## src/rtl/key_pkg.sv

```systemverilog
// Shared widths, filler value and pack-state encoding for the key collector.
package key_pkg;
    localparam int KEY_W  = 32;
    localparam int WORD_W = 64;
    localparam logic [KEY_W-1:0] KEY_FILLER = 32'hFFFF_FFFF;

    typedef enum logic [0:0] {
        PK_EMPTY = 1'b0,
        PK_HALF  = 1'b1
    } packState_t;
endpackage

```

## src/rtl/key_fifo.sv

```systemverilog
// Synchronous first-word-fall-through FIFO with push/pop, sync clear and async active-low reset.
module key_fifo #(
    parameter int WIDTH = 64,
    parameter int DEPTH = 8
) (
    input  logic             clk,
    input  logic             rst,
    input  logic             clear,
    input  logic             push,
    input  logic             pop,
    input  logic [WIDTH-1:0] din,
    output logic [WIDTH-1:0] dout,
    output logic             full,
    output logic             empty
);
    localparam int AW = $clog2(DEPTH);

    logic [AW:0]      wrPtr;
    logic [AW:0]      rdPtr;
    logic [WIDTH-1:0] mem [DEPTH];
    logic             doPush;
    logic             doPop;

    assign empty  = (wrPtr == rdPtr);
    assign full   = (wrPtr[AW] != rdPtr[AW]) && (wrPtr[AW-1:0] == rdPtr[AW-1:0]);
    assign doPop  = pop && !empty;
    // A pop frees the slot the same cycle, so a full FIFO still takes the push.
    assign doPush = push && (!full || doPop);

    always_ff @(posedge clk or negedge rst) begin
        if (!rst) begin
            wrPtr <= '0;
            rdPtr <= '0;
        end else if (clear) begin
            wrPtr <= '0;
            rdPtr <= '0;
        end else begin
            if (doPush) wrPtr <= wrPtr + 1'b1;
            if (doPop)  rdPtr <= rdPtr + 1'b1;
        end
    end

    always_ff @(posedge clk) begin
        if (doPush && !clear) mem[wrPtr[AW-1:0]] <= din;
    end

    assign dout = empty ? '0 : mem[rdPtr[AW-1:0]];
endmodule

```

## src/rtl/key_collector.sv

```systemverilog
// Filters filler keys, packs key pairs into 64-bit words and queues them for the processor,
// tracking sticky overflow plus saturating key/drop counters.
module key_collector
    import key_pkg::*;
#(
    parameter int DEPTH = 8,
    parameter int CNT_W = 16
) (
    input  logic              clk,
    input  logic              rst,
    input  logic              clear,
    input  logic [KEY_W-1:0]  key_in,
    input  logic              key_valid,
    input  logic              flush,
    input  logic              data_rd,
    output logic [WORD_W-1:0] data_out,
    output logic              data_valid,
    output logic              full,
    output logic              half_pend,
    output logic              overflow,
    output logic [CNT_W-1:0]  key_count,
    output logic [CNT_W-1:0]  drop_count
);
    packState_t        packState;
    logic [KEY_W-1:0]  loKey;
    logic              keyOk;
    logic              pushReq;
    logic [WORD_W-1:0] pushWord;
    logic [1:0]        wordKeys;
    logic              popReq;
    logic              fifoEmpty;
    logic              dropWord;
    logic [CNT_W:0]    keySum;
    logic [CNT_W:0]    dropSum;

    assign keyOk = key_valid && (key_in != KEY_FILLER);

    // A real key in HALF completes the word; flush only pads when no key arrives.
    always_comb begin
        pushReq  = 1'b0;
        pushWord = {KEY_FILLER, loKey};
        wordKeys = 2'd1;
        if (packState == PK_HALF) begin
            if (keyOk) begin
                pushReq  = 1'b1;
                pushWord = {key_in, loKey};
                wordKeys = 2'd2;
            end else if (flush) begin
                pushReq = 1'b1;
            end
        end
    end

    assign popReq   = data_rd && !fifoEmpty;
    assign dropWord = pushReq && full && !popReq;

    always_ff @(posedge clk or negedge rst) begin
        if (!rst) begin
            packState <= PK_EMPTY;
            loKey     <= '0;
        end else if (clear) begin
            packState <= PK_EMPTY;
            loKey     <= '0;
        end else if (packState == PK_EMPTY) begin
            if (keyOk) begin
                loKey     <= key_in;
                packState <= PK_HALF;
            end
        end else if (pushReq) begin
            packState <= PK_EMPTY;
        end
    end

    assign keySum  = {1'b0, key_count}  + (CNT_W+1)'(wordKeys);
    assign dropSum = {1'b0, drop_count} + (CNT_W+1)'(wordKeys);

    always_ff @(posedge clk or negedge rst) begin
        if (!rst) begin
            key_count  <= '0;
            drop_count <= '0;
            overflow   <= 1'b0;
        end else if (clear) begin
            key_count  <= '0;
            drop_count <= '0;
            overflow   <= 1'b0;
        end else if (dropWord) begin
            overflow   <= 1'b1;
            drop_count <= dropSum[CNT_W] ? '1 : dropSum[CNT_W-1:0];
        end else if (pushReq) begin
            key_count  <= keySum[CNT_W] ? '1 : keySum[CNT_W-1:0];
        end
    end

    key_fifo #(
        .WIDTH (WORD_W),
        .DEPTH (DEPTH)
    ) uFifo (
        .clk   (clk),
        .rst   (rst),
        .clear (clear),
        .push  (pushReq),
        .pop   (popReq),
        .din   (pushWord),
        .dout  (data_out),
        .full  (full),
        .empty (fifoEmpty)
    );

    assign data_valid = !fifoEmpty;
    assign half_pend  = (packState == PK_HALF);
endmodule

```

## config.mk

```make
export PLATFORM = ihp-sg13g2
export DESIGN_NAME = key_collector
export DESIGN_NICKNAME = d
export VERILOG_FILES = /design/src/rtl/key_pkg.sv /design/src/rtl/key_fifo.sv /design/src/rtl/key_collector.sv
export SDC_FILE = /design/constraint.sdc
export NUM_CORES = 1
export LEC_CHECK = 0
export BUFFER_PORTS_ARGS = -buffer_cell sg13g2_buf_2
export CORE_AREA = 25 25 298 369
export CTS_BUF_LIST = sg13g2_buf_2
export DETAILED_ROUTE_END_ITERATION = 6
export DIE_AREA = 0 0 323 394
export PLACE_DENSITY = 0.81
export RECOVER_POWER = 25
export SETUP_SLACK_MARGIN = 0.05
export SYNTH_ARGS = -nofsm -noshare
export SYNTH_HDL_FRONTEND = slang
export SYNTH_HIERARCHICAL = 1
export SYNTH_SLANG_ARGS = --single-unit
```

## constraint.sdc

```tcl
create_clock -name clk -period 1.83 [get_ports clk]
set_input_delay 0.2745 -clock clk [delete_from_list [all_inputs] [get_ports clk]]
set_output_delay 0.2745 -clock clk [all_outputs]
set_load 0.01 [all_outputs]
```

==> results.json, run 1 <==
{
  "die_area_mm2": 0.127,
  "endpoint_kind": "output port",
  "drive_above_1_share_pct": 21.8,
  "drc": 0,
  "drt_iter0_drc": 1455,
  "grt_max_degree": 17,
  "tightest_slew_ps": 418,
  "worstSkewPairLatency_ps": 660,
  "path_class": "register to output port",
  "start_kind": "register",
  "diodes": 0,
  "max-cap-violations": 0,
  "numClockSinks": 586,
  "htreeDepth": 5,
  "hold_viol": 0,
  "io_pins": 138,
  "cellLeakagePower_nw": 2280,
  "synth_area_per_cell_um2": 25.1,
  "rsz0062_at_grt": "yes",
  "grt_pass1_vias": 20600,
  "portBuffers": 137,
  "power.density_mw_per_mm2": 397,
  "via_per_inst": 6.22,
  "pre_cts_ws_ps": -329,
  "max_freq_ghz": 0.492,
  "cp_max_fo": 5,
  "cts.path.max_buffers": 4,
  "die_h_um": 394,
  "period_needed_ps": 2030,
  "fp-row-count": 90,
  "fanout_violations": 1,
  "place.gp.congestion": 0.523,
  "crit_required_ps": 1560,
  "grt_usage_pct": 10.8,
  "placed_cells": 2889,
  "dp_hpwl_mm": 78.0,
  "slew_violations": 0,
  "syn_to_final_growth_pct": 25.7,
  "drt_pass1_iterations": 5,
  "holdWs_ps": 126,
  "cts_root_buffer": "buf_2",
  "fp.coreArea_mm2": 0.0926,
  "netlist_instances": 2065,
  "fin_cells": 3227,
  "fin_skew_ps": 44.2,
  "hold_class": "input pin to register",
  "grt_antenna_before_repair": 1,
  "synth_area_mm2": 0.0517,
  "cts_buffers": 179,
  "initial_core_util_pct": 55.9,
  "ant_nets": 0,
  "grt_pass1_wl_mm": 160,
  "synth_seq_cells": 586,
  "clk_pin_slew_ps": 60,
  "ys_seq_area_share_pct": 55.5,
  "vias": 20100,
  "slew_headroom_pct": 83.3,
  "final_cell_mix": "dfrbpq_1, mux2_1, tiehi, buf_2, buf_1",
  "routed_wl_mm": 113,
  "cp_data_arrival_time_ps": 1760,
  "nFillCells": 3595,
  "overflow": 0,
  "irDropWorstVdd_uv": 11500,
  "final-setup-viol-count": 246,
  "cts_tree": "done",
  "synth_warnings": 4,
  "mostFrequentLayoutCell": "dfrbpq_1",
  "status": "complete, but fails checks",
  "die_w_um": 323,
  "synth.distinct_cells": 37,
  "period_share_pct": 111,
  "taps": 0,
  "violations": "max-fanout violations, negative setup slack",
  "nets": 3211,
  "post_drt_wl_per_cell_um": 34.9,
  "finalWorstSetupSlack_ps": -202
}
metrics by stage:
stage | TNS, ps | total power [W] | utilization, % | instance area (um^2)
2_1_floorplan | -5040 | 0.0197 | - | 56100
5_1_grt | -57570 | 0.0265 | 70.2 | 65000
4_1_cts | -9660 | 0.0255 | 67.8 | 62700
3_5_place_dp | -132200 | 0.0203 | 62.7 | 58000
3_3_place_gp | -122240 | 0.0202 | 62.7 | 58000
6_report | -18280 | 0.0258 | 70.2 | 65000
kinds of logic (layout without fill, tap and decap cells):
kind of cell / Yosys count / after routing / synth area share, %
multiplexers: 644 / 644 / 27.5
AO/OA/AOI/OAI: 183 / 183 / 3.48
XOR/XNOR: 6 / 6 / 0.168
flip-flops: 586 / 586 / 55.5
AND/OR/NAND/NOR: 396 / 396 / 6.61
other: 1 / 512 / 0.0140
buffers and inverters: 249 / 900 / 6.71
worst paths after layout:
check / end / from / depth (start not counted) / slack, ps
setup / recovery: data_out[51] / uFifo/rdPtr[0] / 7 / -200
hold / removal: half_pend / flush / 6 / 130
setup reg to reg: uFifo/mem[2][52] / uFifo/rdPtr[0] / 12 / -110
hold reg to reg: loKey[0] / loKey[0] / 2 / 310
max in group asynchronous: key_count[15] / rst / 4 / 900
min in group asynchronous: uFifo/wrPtr[3] / rst / 2 / 410
worst max-delay path, stage by stage, from the launching register on:
cell and delay [ps]:
dfrbpq_2 230, xnor2_1 160, and4_2 300, buf_8 130
buf_16 90, buf_2 80, a21oi_2 40, buf_2 100
state kept, by name (all words and copies together) (netlist names):
register and flops:
half_pend 1, uFifo/wrPtr 4, key_count 16, uFifo/rdPtr 4, uFifo/mem 512, drop_count 16, loKey 32, overflow 1
layer usage:
metal / GRT usage (%) / routed length, um
Metal2: 27.6 / 61200
Metal4: 0.360 / 5690
Metal5: 0 / 53
Metal3: 16.3 / 45800
report_power, final:
group / internal, W / total, W / switching, W
clock: 0.00205 / 0.00531 / 0.00327
combinational: 0.00119 / 0.00220 / 0.00101
sequential: 0.0180 / 0.0183 / 0.000275
total: 0.0213 / 0.0258 / 0.00455
area by class of cell:
class	instances	area, um^2	share of cell area, %
multi-input combinational	1229	20000	30.8
sequential	586	28700	44.2
inverter	32	198	0.304
clock buffer	181	1640	2.53
tie	512	3720	5.72
clock inverter	54	299	0.461
timing repair buffer	633	10400	16.0
cells in the mapped netlist, drive strengths merged:
| library cell | number | share of area (%) |
|---|---|---|
| dfrbpq | 586 | 55 |
| mux2 | 516 | 18 |
| buf | 217 | 6.4 |
| nand2 | 211 | 3.0 |
| a21oi | 132 | 2.4 |
| mux4 | 128 | 9.4 |
| nand2b | 42 | 0.74 |
| inv | 32 | 0.34 |
| nand4 | 28 | 0.59 |
| o21ai | 26 | 0.46 |
| nand3 | 18 | 0.32 |
| nor3 | 18 | 0.32 |
| a221oi | 17 | 0.48 |
| and2 | 17 | 0.30 |
| nor2 | 14 | 0.20 |
| and4 | 9 | 0.26 |
| or3 | 9 | 0.22 |
| nor4 | 8 | 0.23 |
| a21o | 7 | 0.17 |
| and3 | 6 | 0.15 |
| nor2b | 6 | 0.11 |
| or2 | 6 | 0.11 |
| or4 | 4 | 0.12 |
| xnor2 | 4 | 0.11 |
| xor2 | 2 | 0.056 |
| a22oi | 1 | 0.021 |
| tiehi | 1 | 0.014 |
repair_timing:
item / in CTS / in global routing
endpoints found under the hold margin: 42 / 0
pin swaps: 32 / 18
hold buffers: 35 / 0
setup endpoints to repair: 569 / 575
setup buffers: 29 / 43
resized for setup: 280 / 153
(Power assumes the default switching activity.)
==> run 2, diff against run 1 <==
Settings changed: MAX_ROUTING_LAYER from default to Metal4.
Clock period 1.83 ns to 1.85 ns, I/O delays scaled along.
==> results.json, run 2 (same netlist as run 1, synthesis figures left out) <==
{
  "irDropWorstVdd_uv": 6820,
  "regArea_mm2": 0.0287,
  "pre_cts_ws_ps": -496,
  "start_kind": "register",
  "nets": 3210,
  "status": "complete, but fails checks",
  "routed_wl_mm": 115,
  "drt_pass1_iterations": 5,
  "dp_hpwl_mm": 77.8,
  "violations": "max-fanout violations, negative setup slack",
  "grt_max_degree": 17,
  "placed_cells": 2877,
  "max_freq_ghz": 0.492,
  "cts_tree": "done",
  "period_share_pct": 110,
  "finalWorstSetupSlack_ps": -182,
  "tightest_slew_ps": 338,
  "fp-row-count": 90,
  "slew_headroom_pct": 86.5,
  "die_area_mm2": 0.127,
  "die_w_um": 323,
  "cp_max_fo": 7,
  "totalNegativeSetupSlack_ps": -57670,
  "final-setup-viol-count": 600,
  "nFillCells": 3538,
  "slew_violations": 0,
  "place.gp.congestion": 0.654,
  "path_class": "register to output port",
  "fanout_violations": 1,
  "fin_cells": 3236,
  "drt_iter0_drc": 1285,
  "power.density_mw_per_mm2": 393,
  "portBuffers": 137,
  "via_per_inst": 6.27,
  "worstSkewPairLatency_ps": 660,
  "p_total_w": 0.0257,
  "design_area_mm2": 0.0653,
  "crit_required_ps": 1570,
  "cellLeakagePower_nw": 2290,
  "taps": 0,
  "syn_to_final_growth_pct": 26.3,
  "cts.path.max_buffers": 4,
  "wl_metal4_mm": 5.31,
  "overflow": 0,
  "final_cell_mix": "dfrbpq_1, mux2_1, tiehi, buf_2, buf_1",
  "endpoint_kind": "output port",
  "largest_reg_flops": 512,
  "drive_above_1_share_pct": 21.8,
  "mostFrequentLayoutCell": "dfrbpq_1",
  "hold_class": "input pin to register",
  "die_h_um": 394,
  "grt_usage_pct": 14.8,
  "cts_root_buffer": "buf_2",
  "grt_pass1_wl_mm": 159,
  "max-cap-violations": 0,
  "hold_viol": 0,
  "fp.coreArea_mm2": 0.0926,
  "fin_skew_ps": 43.2,
  "initial_core_util_pct": 55.9,
  "r2r_cells": 14,
  "htreeDepth": 5,
  "metal2_length_mm": 62.4,
  "numClockSinks": 586,
  "drc": 0,
  "wl_metal3_mm": 47.3,
  "rsz0062_at_grt": "yes",
  "cts_buffers": 180,
  "cp_data_arrival_time_ps": 1750,
  "io_pins": 138,
  "grt_antenna_before_repair": 1,
  "ant_nets": 0,
  "period_needed_ps": 2030,
  "dpl_cell_area_mm2": 0.0582,
  "clk_pin_slew_ps": 70,
  "vias": 20300,
  "post_drt_wl_per_cell_um": 35.5,
  "grt_pass1_vias": 20700,
  "multi_input_area_mm2": 0.0200,
  "hold_path_depth": 6
}
run 2: cell count changes in the layout (fill, tap and decap cells not counted), moves of 5 or more:
cell     before  now
a21oi_1      58   64
a21oi_2      74   68
buf_1       196  201
buf_16       83   91
buf_2       355  349
buf_4        41   31
nand2_1     193  186
nand2_2      18   25
run 2: report_power, final:
part	total, W	internal, W	switching, W
Clock	0.00543	0.00206	0.00336
Sequential	0.0181	0.0178	0.000272
Combinational	0.00214	0.00114	0.00100
Total	0.0257	0.0210	0.00464
run 2: per-layer routing:
metal / global-route usage [%] / share of wire, %
Metal2: 26.8 / 54
Metal3: 16.6 / 41
Metal4: 0.380 / 4.6
Metal5: - / 0
run 2: critical path: stages, from the launching register on:
cell and delay [ps]:
dfrbpq_2 220, buf_8 110, buf_16 100, buf_8 90, mux4_1 230, nand2_2 80
a21oi_2 140, buf_2 120
run 2: cell type report:
type / instances / area share, %
clock buffers: 183 / 2.54
inverters: 32 / 0.300
flip-flops and latches: 586 / 44.0
repair buffers: 631 / 16.3
diodes: 1 / 0.00833
tie cells: 512 / 5.69
clock inverters: 62 / 0.539
multi-input cells: 1229 / 30.7
run 2: stage by stage:
step	hold slack, ps	utilization [%]
6_report	150	70.6
5_1_grt	75.9	70.6
4_1_cts	71.9	67.8
3_5_place_dp	291	62.8
3_3_place_gp	285	62.8
2_1_floorplan	276	-
run 2: repair_timing:
item	in CTS	in global routing
pin swaps	19	25
gates resized for setup	298	167
endpoints found under the hold margin	40	0
setup buffers	28	69
hold buffers	34	0
setup endpoints to repair	396	584
run 2: final timing paths:
path / to / slack [ps] / start
worst max-delay path: data_out[60] / -180 / uFifo/rdPtr[0]
worst min-delay path: half_pend / 150 / key_valid
worst max register to register: uFifo/mem[2][1] / -150 / uFifo/rdPtr[0]
worst min register to register: loKey[15] / 300 / loKey[15]
max in group asynchronous: loKey[3] / 960 / rst
min in group asynchronous: loKey[22] / 350 / rst
==> run 3, diff against run 2 <==
==> constraint.sdc (replaced) <==
create_clock -name clk -period 1.85 [get_ports clk]
set_input_delay 0.555 -clock clk [delete_from_list [all_inputs] [get_ports clk]]
set_output_delay 0.555 -clock clk [all_outputs]
set_load 0.01 [all_outputs]
==> results.json, run 3 (same netlist as run 1, synthesis figures left out) <==
{
  "status": "complete, but fails checks",
  "violations": "max-fanout violations, negative setup slack",
  "cts.path.max_buffers": 4,
  "grt_usage_pct": 14.5,
  "vias": 19700,
  "syn_to_final_growth_pct": 25.7,
  "placed_cells": 2894,
  "final_cell_mix": "dfrbpq_1, mux2_1, tiehi, buf_2, buf_1",
  "hold_class": "input pin to register",
  "cellLeakagePower_nw": 2290,
  "drt_pass1_iterations": 5,
  "worstSkewPairLatency_ps": 650,
  "initial_core_util_pct": 55.9,
  "drc": 0,
  "cp_data_arrival_time_ps": 1730,
  "nets": 3194,
  "switching_share_pct": 17.6,
  "period_needed_ps": 2280,
  "die_h_um": 394,
  "fin_cells": 3214,
  "max_freq_ghz": 0.438,
  "cts_tree": "done",
  "post_drt_wl_per_cell_um": 34.0,
  "fin_skew_ps": 56.2,
  "startpoint": "uFifo/rdPtr[0]",
  "finalWorstSetupSlack_ps": -435,
  "die_w_um": 323,
  "cp_cell_sequence": "xnor2_1 -> and4_1 -> buf_8 -> buf_16 -> buf_16 -> buf_16 -> buf_1 -> a21oi_2 -> buf_2",
  "combPwrFrac_pct": 8.1,
  "grt_busiest_layer": "Metal2",
  "overflow": 0,
  "grt_util_metal3_pct": 16.3,
  "via_per_inst": 6.12,
  "slew_violations": 0,
  "reg2reg_from": "uFifo/rdPtr[0]",
  "largest_reg_flops": 512,
  "cpMaxStageDelayCell": "dfrbpq_2",
  "routed_wl_mm": 109,
  "die_area_mm2": 0.127,
  "fp-row-count": 90,
  "cts_root_buffer": "buf_2",
  "max-cap-violations": 0,
  "endpoint_kind": "output port",
  "p_seq_share_pct": 71.3,
  "hold_buffers": 0,
  "cts_buffers": 178,
  "hold_viol": 0,
  "crit_top_cell": "buf_16",
  "r2r_cells": 14,
  "cp_max_fo": 8,
  "grtUsagemetal4_pct": 0.347,
  "rsz0062_at_grt": "yes",
  "p_sw_w": 0.00447,
  "grtUsagemetal2_pct": 26.3,
  "slew_headroom_pct": 83.8,
  "mostFrequentLayoutCell": "dfrbpq_1",
  "numClockSinks": 586,
  "crit_path_max_incr_delay_ps": 230,
  "fanout_violations": 1,
  "pwr-share-clk_pct": 20.6,
  "portBuffers": 137,
  "ant_nets": 0,
  "grt_max_degree": 17,
  "nFillCells": 3609,
  "power.density_mw_per_mm2": 391,
  "drt_iter0_drc": 1123,
  "fp.coreArea_mm2": 0.0926,
  "irDropWorstVdd_uv": 5400,
  "tightest_slew_ps": 405,
  "clk_pin_slew_ps": 60,
  "start_kind": "register",
  "grt_antenna_before_repair": 1,
  "place.gp.congestion": 0.642,
  "crit_path_end": "data_out[30]",
  "ff2ff_setup_slack_ps": -100,
  "holdWs_ps": 203,
  "taps": 0,
  "p_int_w": 0.0209,
  "grt_pass1_wl_mm": 156,
  "path_class": "register to output port",
  "final-setup-viol-count": 556,
  "io_pins": 138,
  "totalNegativeSetupSlack_ps": -56260,
  "drive_above_1_share_pct": 22.7,
  "grt_pass1_vias": 20700,
  "rr_endpoint": "uFifo/mem[0][12]",
  "crit_required_ps": 1290,
  "htreeDepth": 5,
  "period_share_pct": 123,
  "dp_hpwl_mm": 77.8
}
==> run 3: layout make-up <==
class,count,area [um^2],share of cell area [%]
inverters,32,187,0.287
flip-flops and latches,586,28700,44.2
multi-input cells,1229,20100,30.9
diodes,1,5.44,0.00837
clock inverters,58,325,0.500
tie cells,512,3720,5.72
clock buffers,179,1620,2.50
repair buffers,617,10400,16.0
==> run 3: layer usage <==
layer	routed length (um)	vias up
Metal5	0	-
Metal4	3910	0
Metal3	45400	601
Metal2	60100	9337
Metal1	-	9730
==> run 3: critical path: cells and delay by family (launching register included) <==
kind	cells	cell delay, ps
buf+inv	6	490
flops	1	230
simple gates	1	210
xor+xnor	1	120
compound gates	1	30
==> run 3: how the worst min path moves through the flow <==
stage | end | slack, ps | cells after the start | start
floorplan | loKey[0] | 280 | 2 | loKey[0]
global placement | loKey[23] | 290 | 2 | loKey[23]
detailed placement | loKey[31] | 290 | 2 | loKey[31]
CTS | uFifo/wrPtr[1] | 110 | 1 | rst
global route | uFifo/wrPtr[1] | 120 | 1 | rst
finish | loKey[1] | 200 | 4 | key_in[1]
==> run 3: what timing repair did <==
| action | 4_1_cts | 5_1_grt |
|---|---|---|
| pin swaps | 19 | 35 |
| gates resized for setup | 183 | 201 |
| setup buffers | 38 | 58 |
| setup endpoints to repair | 574 | 518 |
==> run 3: power by group through the flow <==
stage,Sequential [W],Combinational [W],Clock (W)
finish,0.0181,0.00206,0.00524
global route,0.0181,0.00221,0.00576
CTS,0.0181,0.00189,0.00512
detailed placement,0.0184,0.00173,0
global placement,0.0184,0.00169,0
floorplan,0.0183,0.00118,0
==> run 3: per-stage QoR <==
stage               cell area, um^2  power, W  util, %  setup slack [ps]
global route                  65000    0.0261     70.2              -602
finish                        65000    0.0254     70.2              -435
detailed placement            58800    0.0201     63.5              -872
global placement              58800    0.0200     63.5              -828
CTS                           62300    0.0251     67.3              -466
floorplan                     56100    0.0194        -              -284
